`src/rtl/mem_arbiter.sv`:
```
// Two-port arbiter for a shared instruction/data memory: port 0 is the core, port 1 the loader/debug port.
// Optional MEM_ARB_LOCK_EN adds lock0/lock1 so the owner of the previous access can keep the memory.
`timescale 1ns/1ps
module mem_arbiter #(
    parameter int AW       = 32,
    parameter int DW       = 32,
    parameter int MEM_LAT  = 1,
    parameter int PRIO_FIX = 0
) (
    input  logic          clk,
    input  logic          reset,
    input  logic          req0,
    input  logic          req1,
    input  logic          we0,
    input  logic          we1,
    input  logic [AW-1:0] adr0,
    input  logic [AW-1:0] adr1,
    input  logic [DW-1:0] wd0,
    input  logic [DW-1:0] wd1,
`ifdef MEM_ARB_LOCK_EN
    input  logic          lock0,
    input  logic          lock1,
`endif
    output logic          gnt0,
    output logic          gnt1,
    output logic          done0,
    output logic          done1,
    output logic [DW-1:0] rdata,
    output logic [AW-1:0] mem_adr,
    output logic [DW-1:0] mem_wd,
    output logic          mem_we,
    input  logic [DW-1:0] mem_rd
);
    localparam int CW = 4;

    typedef enum logic {IDLE, ACCESS} state_t;

    state_t        state, state_nxt;
    logic          last;
    logic          owner;
    logic          we_q;
    logic [CW-1:0] cnt;
    logic          sel1;
    logic          start;
    logic          finish;

    // Winner if both request: fixed priority or the port that was not served last.
    always_comb begin
        sel1 = req1;
        if (req0 && req1)
            sel1 = (PRIO_FIX != 0) ? 1'b0 : (last == 1'b0);
`ifdef MEM_ARB_LOCK_EN
        if (last && req1 && lock1)
            sel1 = 1'b1;
        else if (!last && req0 && lock0)
            sel1 = 1'b0;
`endif
    end

    assign start  = (state == IDLE) && (req0 || req1);
    assign finish = (state == ACCESS) && (cnt == '0);

    always_ff @(posedge clk or posedge reset) begin
        if (reset)
            state <= IDLE;
        else
            state <= state_nxt;
    end

    always_comb begin
        state_nxt = state;
        case (state)
            IDLE:    if (req0 || req1) state_nxt = ACCESS;
            ACCESS:  if (cnt == '0)    state_nxt = IDLE;
            default: state_nxt = IDLE;
        endcase
    end

    always_ff @(posedge clk or posedge reset) begin
        if (reset) begin
            last    <= 1'b1;
            owner   <= 1'b0;
            we_q    <= 1'b0;
            cnt     <= '0;
            gnt0    <= 1'b0;
            gnt1    <= 1'b0;
            done0   <= 1'b0;
            done1   <= 1'b0;
            mem_we  <= 1'b0;
            mem_adr <= '0;
            mem_wd  <= '0;
            rdata   <= '0;
        end else begin
            gnt0   <= 1'b0;
            gnt1   <= 1'b0;
            done0  <= 1'b0;
            done1  <= 1'b0;
            mem_we <= 1'b0;
            if (start) begin
                owner   <= sel1;
                last    <= sel1;
                gnt0    <= !sel1;
                gnt1    <= sel1;
                mem_adr <= sel1 ? adr1 : adr0;
                mem_wd  <= sel1 ? wd1 : wd0;
                we_q    <= sel1 ? we1 : we0;
                // Write strobe only lives for the first access cycle.
                mem_we  <= sel1 ? we1 : we0;
                cnt     <= CW'(MEM_LAT - 1);
            end else if (finish) begin
                if (!we_q)
                    rdata <= mem_rd;
                done0 <= !owner;
                done1 <= owner;
            end else if (state == ACCESS) begin
                cnt <= cnt - 1'b1;
            end
        end
    end
endmodule

```
`config.mk`:
```
export PLATFORM = ihp-sg13g2
export DESIGN_NAME = mem_arbiter
export DESIGN_NICKNAME = d
export VERILOG_FILES = /design/src/rtl/mem_arbiter.sv
export SDC_FILE = /design/constraint.sdc
export NUM_CORES = 1
export LEC_CHECK = 0
export BUFFER_PORTS_ARGS = -buffer_cell sg13g2_buf_1
export CAP_MARGIN = 20
export CORE_ASPECT_RATIO = 0.7
export CORE_MARGIN = 35
export CORE_UTILIZATION = 48
export CTS_CLUSTER_DIAMETER = 50
export DETAILED_ROUTE_END_ITERATION = 8
export PLACE_DENSITY = 0.91
export SLEW_MARGIN = 20
export SYNTH_ARGS = -nofsm -noshare
export SYNTH_HDL_FRONTEND = slang
export SYNTH_SLANG_ARGS = --single-unit
```
`constraint.sdc`:
```
create_clock -name clk -period 3.25 [get_ports clk]
set_input_delay 0.65 -clock clk [delete_from_list [all_inputs] [get_ports clk]]
set_output_delay 0.65 -clock clk [all_outputs]
set_load 0.005 [all_outputs]
```
## After elaboration in Yosys (flattened, before gate mapping)

Cells that the tools add are included.

| word-level totals | value |
|---|---|
| output and inout bits | 101 |
| bits in registers | 109 |
| logic and storage cells | 46 |
| bits of input ports | 166 |

| operators by class | value |
|---|---|
| eq/ne operators | 1 |
| $add $sub $neg | 1 |
| bitwise operators | 4 |
| reduce and logical (&&, ||, !) cells | 10 |
| muxes and demuxes | 17 |

Operators with widths:

| kind | number |
|---|---|
| $mux W32 | 2 |
| $mux W4 | 3 |
| $mux W1 | 11 |
| $logic_not A4 Y1 | 1 |
| $not A1 Y1 | 4 |
| $sub A4 B1 Y4 const B | 1 |
| $logic_and A1 B1 Y1 | 3 |
| $reduce_and A3 Y1 | 1 |
| $logic_not A1 Y1 | 2 |
| $ne A2 B2 Y1 const B | 1 |
| $pmux W1 S2 | 1 |
| $reduce_and A2 Y1 | 1 |
| $reduce_bool A2 Y1 | 1 |
| $logic_or A1 B1 Y1 | 1 |

## Depth between registers and ports, before layout

Gate-level depths: netlist of run 1.

| logic depth | value |
|---|---|
| depth after elaboration | 4 |
| mapped depth | 6 |
| gate-level depth less buffers | 3 |

## Least setup slack after synthesis of run 1

OpenSTA, ideal clock, no wires.

| path | value |
|---|---|
| kind | input to register |
| start point | in req1 |
| end point | reg mem_adr[0] |
| required time | 3.130 ns |
| path buffers | 3 |
| data arrival time | 1.177 ns |
| setup time | 0.120 ns |
| stages on the path | 6 |
| path slack | 1.953 ns |
| cell sequence | buf_4 nor2b_1 buf_2 buf_2 nand3_1 nand3_1 |

| between the ends | value |
|---|---|
| longest elaborated chain between the ends | 3 |
| elaborated cells on any way between the ends | 5 |
| those cells by class | mux: 2; reduce/logical: 3 |

RTL lines:

| element | line | text |
|---|---|---|
| start: declaration | 13 | `input logic req1,` |
| $logic_and A1 B1 Y1 | 50 | `if (req0 && req1)` |
| $mux W1 | 50 |  |
| $mux W32 | 104 | `mem_adr <= sel1 ? adr1 : adr0;` |
| end signal: assignment | 104 |  |
| end: declaration | 29 | `output logic [AW-1:0] mem_adr,` |

Several ways; a longest one is shown, not always the timed one.
A chain may end at the register's enable or synchronous reset.

## Final worst setup path of run 1

| path | value |
|---|---|
| start point | in req1 |
| end point | reg mem_wd[9] |

| between the ends | value |
|---|---|
| longest elaborated chain between the ends | 3 |
| elaborated cells on any way between the ends | 5 |
| those cells by class | mux: 2; reduce/logical: 3 |

RTL lines:

| element | line | text |
|---|---|---|
| $logic_and A1 B1 Y1 | 50 |  |
| $mux W1 | 50 |  |
| $mux W32 | 105 | `mem_wd <= sel1 ? wd1 : wd0;` |
| end signal: assignment | 105 |  |
| end: declaration | 30 | `output logic [DW-1:0] mem_wd,` |

Several ways; a longest one is shown, not always the timed one.

==> results.yml, run 1 <==
outcome:
  status: "complete, but fails checks"
  violations: "fanout limit"
floorplan:
  rows: 29
  die_area_sq_um: 43900
  core_area_sq_um: 18200
  ios: 267
  start_util_pct: 51.0
  die_x_um: 236
  taps: 0
  die_h_um: 186
clock_tree:
  htree_levels: 4
  clock_latency_ps: 300
  cts_resized: 0
  ctsHoldBuffers: 0
  cts_root_buf: "buf_8"
  clk_pin_slew_ps: 30
  cts_buffer_depth: 2
  cts_tree: "done"
  postCtsSetupRepairBufs: 0
  clock-sinks: 109
  cts_buffers: 17
drt:
  via_per_inst: 6.03
  routed_wl_um: 29600
  drtIter0Drc: 321
  wl_per_cell_um: 36.5
  dr_total_vias: 4888
  first_pass_iters: 6
  final_antenna_net_count: 0
  drcViolationCount: 0
setup_path:
  reg2reg_from: "state$_DFF_PP0_"
  end_kind: "flip-flop"
  critPathCapture: "mem_wd[9]$_DFFE_PP0P_"
  critPathKind: "in2reg"
  critPathLaunchType: "input pin"
  r2r_setup_slack_ps: 1600
  path_max_fanout: 8
  cp.arrival_ps: 1890
  cp-startpoint: "req1"
  r2r-end: "mem_wd[9]$_DFFE_PP0P_"
  reg2reg_depth: 8
  crit_required_ps: 3430
grt:
  grt_max_degree: 17
  grtUsageTotal_pct: 8.72
  grt_pass1_vias: 5190
  grt_pass1_wl_um: 41100
  antenna_found_initial: 0
  grt_overflow: 0
power_and_ir_drop:
  p_int_mw: 4.10
  p_comb_share_pct: 27.2
  p_leak_nw: 463
  seqPwrFrac_pct: 52.6
  sw_frac_of_total_pct: 25.5
  power_mw: 5.51
  p_per_area_nw_per_um2: 460
  clockPowerShare_pct: 20.2
  irDropWorstVdd_mv: 5.02
  power_switching_mw: 1.40
logic_synthesis:
  syn_nets: 660
  syn_area_sq_um: 9250
  synth.distinct_cells: 23
  synth_top_flop_cell: "dfrbpq_1"
  synthCells: 494
  synth_top_area_share_pct: 57.7
  syn_avg_cell_area_sq_um: 18.7
  yosysWarnings: 1
  ys_seq_elements: 109
  yosysSeqAreaShare_pct: 57.7
  synth_top_area_cell: "dfrbpq_1"
  synth.top_cells.by_area: "dfrbpq_1, nand3_1, mux2_1, o21ai_1, buf_1"
sta:
  slew_viol_final: 0
  hold_viol: 0
  finalCriticalPeriod_ps: 1720
  setup-violations-final: 0
  timing.final.crit_share_pct: 52.9
  worst_pin_slew_ps: 349
  setup_ws_ps: 1530
  skew_ps: 3.13
  rsz0062_at_grt: "no"
  fmax_mhz: 582
  fanout_violations: 1
  slew_headroom_pct: 86.1
  fin_tns_setup_ps: 0
final_layout:
  n_antenna_cell: 0
  final_common_cell: "buf_1"
  drive_gt1_share_pct: 2.72
  final_cell_mix: "buf_1, nand3_1, dfrbpq_1"
  finalInstanceArea_sq_um: 12000
  layout.nets: 975
  area_delta_synth_final_pct: 29.5
  fillers: 902
place:
  finalWeightedCongestion: 0.622
  place_ws_ps: 1230
  hpwl_um: 25600
  io_buffers: 266
  placed_area_sq_um: 11200
worst_hold_path:
  holdCritPathClass: "reg2reg"
  holdPathStages: 1
run:
  cap_violations: 0
synth_stat cells, types with 3 or more instances:
master	instances
a22oi_1	5
buf_16	3
buf_4	4
nor2b_1	6
buf_2	16
inv_1	9
dfrbpq_1	109
and2_1	10
a221oi_1	4
mux2_1	34
buf_1	26
nand3_1	185
o21ai_1	67
critical path, stage by stage:
cell and delay, ps:
buf_1 140, nor2b_1 310, buf_1 230, buf_1 190, buf_1 190, nand3_1 130, nand3_1 60
metrics by stage:
step / hold slack, ps / cells / util, %
floorplan: 236 / 494 / -
global placement: 247 / 790 / 61.8
detailed placement: 259 / 790 / 61.8
CTS: 261 / 810 / 66.0
global route: 278 / 810 / 66.0
finish: 263 / 810 / 66.0
per-layer routing:
metal / wire length (um) / global-route usage, %
Metal5: 0 / 0
Metal3: 13100 / 13.6
Metal4: 808 / 0
Metal2: 15700 / 22.1
sequential cells by signal (all words and copies together), names as in the netlist, 4 cells and up:
name / cells
cnt: 4
mem_adr: 32
mem_wd: 32
rdata: 32
worst min path at each step:
stage / from / end / slack (ps)
6_report: owner$_DFFE_PP0P_ / done0$_DFF_PP0_ / 260
5_1_grt: owner$_DFFE_PP0P_ / done0$_DFF_PP0_ / 280
4_1_cts: owner$_DFFE_PP0P_ / done0$_DFF_PP0_ / 260
3_5_place_dp: owner$_DFFE_PP0P_ / done0$_DFF_PP0_ / 260
3_3_place_gp: owner$_DFFE_PP0P_ / done0$_DFF_PP0_ / 250
2_1_floorplan: owner$_DFFE_PP0P_ / done0$_DFF_PP0_ / 240
layout make-up:
class,instances,area (sq um),share of cell area (%)
multi-input cells,326,3310,27.6
clock buffers,17,749,6.26
clock inverters,3,16.3,0.136
flip-flops and latches,109,5340,44.6
repair buffers,346,2510,21.0
inverters,9,49.0,0.409
cell families after synthesis:
logic type,share of synthesized area (%)
AO/OA/AOI/OAI,8.26
buffers and inverters,6.49
flip-flops,57.7
multiplexers,6.67
AND/OR/NAND/NOR,20.9
power by group through the flow:
stage / clock network [mW] / registers [mW] / logic [mW]
2_1_floorplan: 0 / 2.90 / 0.901
3_3_place_gp: 0 / 2.90 / 1.47
3_5_place_dp: 0 / 2.91 / 1.51
4_1_cts: 1.12 / 2.90 / 1.52
5_1_grt: 1.17 / 2.94 / 1.66
6_report: 1.11 / 2.90 / 1.50
Note: power is estimated with default switching activity, not from simulation.
==> inputs of run 2 (changes only) <==
CORE_UTILIZATION = 43   (was 48)
PLACE_DENSITY = 0.87   (was 0.91)
clock period = 1.46 ns   (was 3.25 ns; I/O delays follow)
==> run 2 against run 1 <==
Net effect:
- cell area rose by 1.7%
- critical path depth fell by 1
- largest power group unchanged
- the run still ends with fanout limit unresolved
- cell count rose by 1.7%
- utilization fell by 6.6 points
- routed wire length rose by 0.77%
- clock skew rose by 0.61 ps
==> results.yml, run 2 (same netlist as run 1, synthesis figures left out) <==
setup_path:
  crit_required_ps: 1630
  critPathLaunchType: "flip-flop"
  path_max_fanout: 8
  cpMaxStageDelayCell: "dfrbpq_1"
  cp.arrival_ps: 1350
  end_kind: "flip-flop"
  slowest_delay_ps: 270
  crit_chain: "buf_2, buf_2, buf_2, buf_1, o21ai_1, nand3_1"
  critPathKind: "reg2reg"
  crit_top_cell: "buf_2"
grt:
  grt_max_degree: 17
  antenna_found_initial: 0
  grtUsageTotal_pct: 8.17
  grt_overflow: 0
  grt_pass1_vias: 5361
  grt_pass1_wl_um: 42700
sta:
  hold_viol: 0
  worst_pin_slew_ps: 307
  timing.final.crit_share_pct: 81.0
  fin_tns_setup_ps: 0
  worst_hold_slack_ps: 173
  fanout_violations: 1
  slew_headroom_pct: 87.8
  skew_ps: 3.75
  rsz0062_at_grt: "no"
  slew_viol_final: 0
  setup-violations-final: 0
  setup_ws_ps: 278
  fmax_mhz: 846
  finalCriticalPeriod_ps: 1180
final_layout:
  finalInstanceArea_sq_um: 12200
  area_delta_synth_final_pct: 31.7
  drive_gt1_share_pct: 5.34
  final_cells: 824
  n_antenna_cell: 0
  final_core_util_pct: 59.4
  layout.nets: 989
  final_cell_mix: "buf_1, nand3_1, dfrbpq_1"
  reg.largest.list: "mem_adr: 32 flops, mem_wd: 32 flops, rdata: 32 flops"
  final_common_cell: "buf_1"
drt:
  wl_metal3_um: 13400
  final_antenna_net_count: 0
  via_per_inst: 5.98
  first_pass_iters: 4
  wl_per_cell_um: 36.2
  routed_wl_um: 29800
  metal4_length_um: 640
  drtIter0Drc: 403
  drcViolationCount: 0
  dr_total_vias: 4928
  metal2Wirelength_um: 15800
clock_tree:
  cts_buffers: 17
  clk_pin_slew_ps: 30
  cts_buffer_depth: 2
  postCtsSetupRepairBufs: 0
  cts_root_buf: "buf_8"
  clock_latency_ps: 290
  clock-sinks: 109
  htree_levels: 4
  ctsHoldBuffers: 0
  cts_tree: "done"
  cts_resized: 0
place:
  numPlacedInstances: 804
  place_ws_ps: 141
  finalWeightedCongestion: 0.624
  placed_area_sq_um: 11400
  hpwl_um: 25700
  io_buffers: 266
power_and_ir_drop:
  power_mw: 12.4
  irDropWorstVdd_mv: 16.4
  clockPowerShare_pct: 20.0
  sw_frac_of_total_pct: 25.5
  p_per_area_nw_per_um2: 1020
  seqPwrFrac_pct: 52.3
  power_switching_mw: 3.16
  p_comb_share_pct: 27.7
  p_int_mw: 9.22
  p_leak_nw: 600
floorplan:
  die_h_um: 193
  die_area_sq_um: 47300
  start_util_pct: 45.1
  die_x_um: 245
  core_area_sq_um: 20500
  ios: 267
  rows: 31
  taps: 0
run:
  cap_violations: 0
outcome:
  status: "complete, but fails checks"
  violations: "fanout limit"
worst_hold_path:
  holdCritPathClass: "in2reg"
==> run 2: cell count changes in the layout (fill, tap and decap cells not counted) <==
cell	change
buf_1	-7
buf_2	+14
buf_4	+4
buf_8	+3
inv_1	-1
inv_2	+1
==> run 2: path summary, 6_finish.rpt <==
| kind | slack (ps) | startpoint | cells after the start | end |
|---|---|---|---|---|
| min in group asynchronous | 290 | reset | 2 | mem_wd[8]$_DFFE_PP0P_ |
| max in group asynchronous | 720 | reset | 4 | mem_adr[24]$_DFFE_PP0P_ |
| worst min register to register | 260 | owner$_DFFE_PP0P_ | 1 | done0$_DFF_PP0_ |
| worst max-delay path | 280 | state$_DFF_PP0_ | 6 | mem_wd[4]$_DFFE_PP0P_ |
| worst min-delay path | 170 | wd0[22] | 3 | mem_wd[22]$_DFFE_PP0P_ |
| worst max register to register | 280 | state$_DFF_PP0_ | 6 | mem_wd[4]$_DFFE_PP0P_ |
==> run 2: worst max-delay path, delay by kind of cell (launching register included) <==
kind                   cells  cell delay (ps)
buffers and inverters      4              620
AO/OA/AOI/OAI              1              110
AND/OR/NAND/NOR            1               60
flip-flops                 1              270
==> run 2: power by group through the flow <==
stage | registers, mW | logic [mW] | clock network [mW]
3_3_place_gp | 6.45 | 3.39 | 0
6_report | 6.47 | 3.43 | 2.47
2_1_floorplan | 6.44 | 2.01 | 0
5_1_grt | 6.58 | 3.82 | 2.61
4_1_cts | 6.48 | 3.48 | 2.51
3_5_place_dp | 6.50 | 3.47 | 0
==> run 2: final cells by class <==
cell class / count / area, sq um
clock inverter: 3 / 16.3
fill: 1096 / 8340
timing repair buffer: 360 / 2720
inverter: 9 / 50.8
clock buffer: 17 / 749
multi-input combinational: 326 / 3310
sequential: 109 / 5340
==> run 2: per-layer routing <==
layer | up-vias | part of all wire [%] | track usage (%)
Metal1 | 2516 | - | -
Metal2 | 2310 | 53 | 20.2
Metal3 | 102 | 45 | 13.3
Metal4 | 0 | 2.1 | 0.0736
Metal5 | - | 0 | 0
==> inputs of run 3 (changes only) <==
clock period = 1 ns   (was 1.46 ns; I/O delays follow)
==> run 3 against run 2 <==
Net effect:
- the flow still finishes with violations (fanout limit)
- register-to-register slack worse by 240 ps
- cell area up 5.2%
- die area is the same
- clock power grew 47%
- power grew 51%
- hold slack lost 97 ps
- maximum frequency up 23%
- flip-flop and latch count did not move
- largest power group unchanged
- highest routed layer is now Metal5
==> results.yml, run 3 (same netlist as run 1, synthesis figures left out) <==
final_layout:
  layout.nets: 1015
  area_delta_synth_final_pct: 38.6
  final_cell_mix: "buf_1, nand3_1, dfrbpq_1"
  n_antenna_cell: 0
  reg.largest.list: "mem_adr: 32 flops, mem_wd: 32 flops, rdata: 32 flops"
  drive_gt1_share_pct: 10.7
  final_common_cell: "buf_1"
sta:
  fanout_violations: 1
  setup_ws_ps: 36.7
  worst_hold_slack_ps: 76.3
  worst_pin_slew_ps: 199
  fmax_mhz: 1040
  setup-violations-final: 0
  rsz0062_at_grt: "yes"
  slew_headroom_pct: 92.1
  slew_viol_final: 0
  timing.final.crit_share_pct: 96.3
  skew_ps: 6.62
  hold_viol: 0
  finalCriticalPeriod_ps: 963
setup_path:
  critical_path.top_delay_family: "buffers and inverters"
  cp.depth: 6
  reg2reg_depth: 6
  crit_top_cell: "buf_8"
  path_max_fanout: 8
  worst-path-buf-inv: 3
  r2r_setup_slack_ps: 40
  crit_required_ps: 1180
  crit_chain: "nor2b_2, nand3_1, buf_4, buf_8, buf_8, mux2_1"
  critPathCapture: "rdata[18]$_DFFE_PP0P_"
  end_kind: "flip-flop"
  cpMaxStageDelayCell: "dfrbpq_2"
  slowest_delay_ps: 210
  cp.arrival_ps: 1140
  critPathKind: "reg2reg"
  r2r-end: "rdata[18]$_DFFE_PP0P_"
  critPathLaunchType: "flip-flop"
  reg2reg_from: "state$_DFF_PP0_"
  cp-startpoint: "state$_DFF_PP0_"
place:
  finalWeightedCongestion: 0.611
  hpwl_um: 25800
  place_ws_ps: -223
  io_buffers: 266
grt:
  antenna_found_initial: 0
  grt_overflow: 0
  grt_max_degree: 17
  grtUsageTotal_pct: 8.23
  grt_pass1_vias: 5370
  grt_pass1_wl_um: 42700
floorplan:
  die_x_um: 245
  die_h_um: 193
  taps: 0
  ios: 267
  core_area_sq_um: 20500
  start_util_pct: 45.1
  rows: 31
  die_area_sq_um: 47300
clock_tree:
  cts_buffers: 17
  cts_buffer_depth: 2
  clock_latency_ps: 300
  clk_pin_slew_ps: 30
  cts_root_buf: "buf_8"
  clock-sinks: 109
  htree_levels: 4
  cts_tree: "done"
drt:
  dr_total_vias: 5074
  wl_metal3_um: 13700
  first_pass_iters: 4
  drcViolationCount: 0
  metal4_length_um: 533
  wl_per_cell_um: 35.7
  routed_wl_um: 30300
  metal2Wirelength_um: 16000
  final_antenna_net_count: 0
  drtIter0Drc: 320
  via_per_inst: 5.97
power_and_ir_drop:
  irDropWorstVdd_mv: 22.0
  p_per_area_nw_per_um2: 1460
  power_mw: 18.7
  p_leak_nw: 578
outcome:
  violations: "fanout limit"
  status: "complete, but fails checks"
worst_hold_path:
  holdCritPathClass: "in2reg"
run:
  cap_violations: 0
[run 3: cell count changes in the layout (fill, tap and decap cells not counted), sizes merged]
cell / previous run / this run
buf: 377 / 403
[run 3: layout make-up]
type	instances	area (sq um)
Inverter	9	54.4
Timing Repair Buffer	386	3340
Sequential cell	109	5340
Clock buffer	17	749
Fill cell	1027	7710
Clock inverter	3	16.3
Multi-Input combinational cell	326	3320
[run 3: repair_timing]
item                                    4_1_cts  5_1_grt
endpoints found under the setup margin       33       39
resized for setup                             5       13
setup buffers                                 1        6
pin swaps                                     0        0
hold buffers                                  0        0
[run 3: routing by layer]
metal	global-route usage, %	part of all wire [%]
Metal5	0	0.026
Metal4	0.0184	1.8
Metal3	13.4	45
Metal2	20.3	53
[run 3: tightest hold or removal path, cell delays in order]
cell and delay (ps):
buf_1 50, nand3_1 40, nand2_1 40
[run 3: worst min path at each step]
stage                     slack (ps)                      end              start  cells past startpoint
after floorplan                  240          done0$_DFF_PP0_  owner$_DFFE_PP0P_                      1
final                             80         mem_we$_DFF_PP0_                we0                      3
after global routing              60    rdata[27]$_DFFE_PP0P_         mem_rd[27]                      2
after global placement           250          done0$_DFF_PP0_  owner$_DFFE_PP0P_                      1
after detailed placement         250          done0$_DFF_PP0_  owner$_DFFE_PP0P_                      1
after CTS                         60  mem_adr[22]$_DFFE_PP0P_           adr0[22]                      3
[run 3: where the power goes]
group          internal [mW]  total [mW]  switching [mW]
registers               8.75        9.44           0.692
clock network           2.40        3.62            1.21
logic                   2.84        5.69            2.86
[run 3: per-stage QoR]
stage               cells  instance area (sq um)  util, %  setup TNS, ps
floorplan             494                   9260        -              0
global placement      822                  11900     57.8           -906
detailed placement    823                  11900     57.9          -4130
CTS                   844                  12700     61.8              0
global route          850                  12800     62.4          -57.6
finish                850                  12800     62.4              0
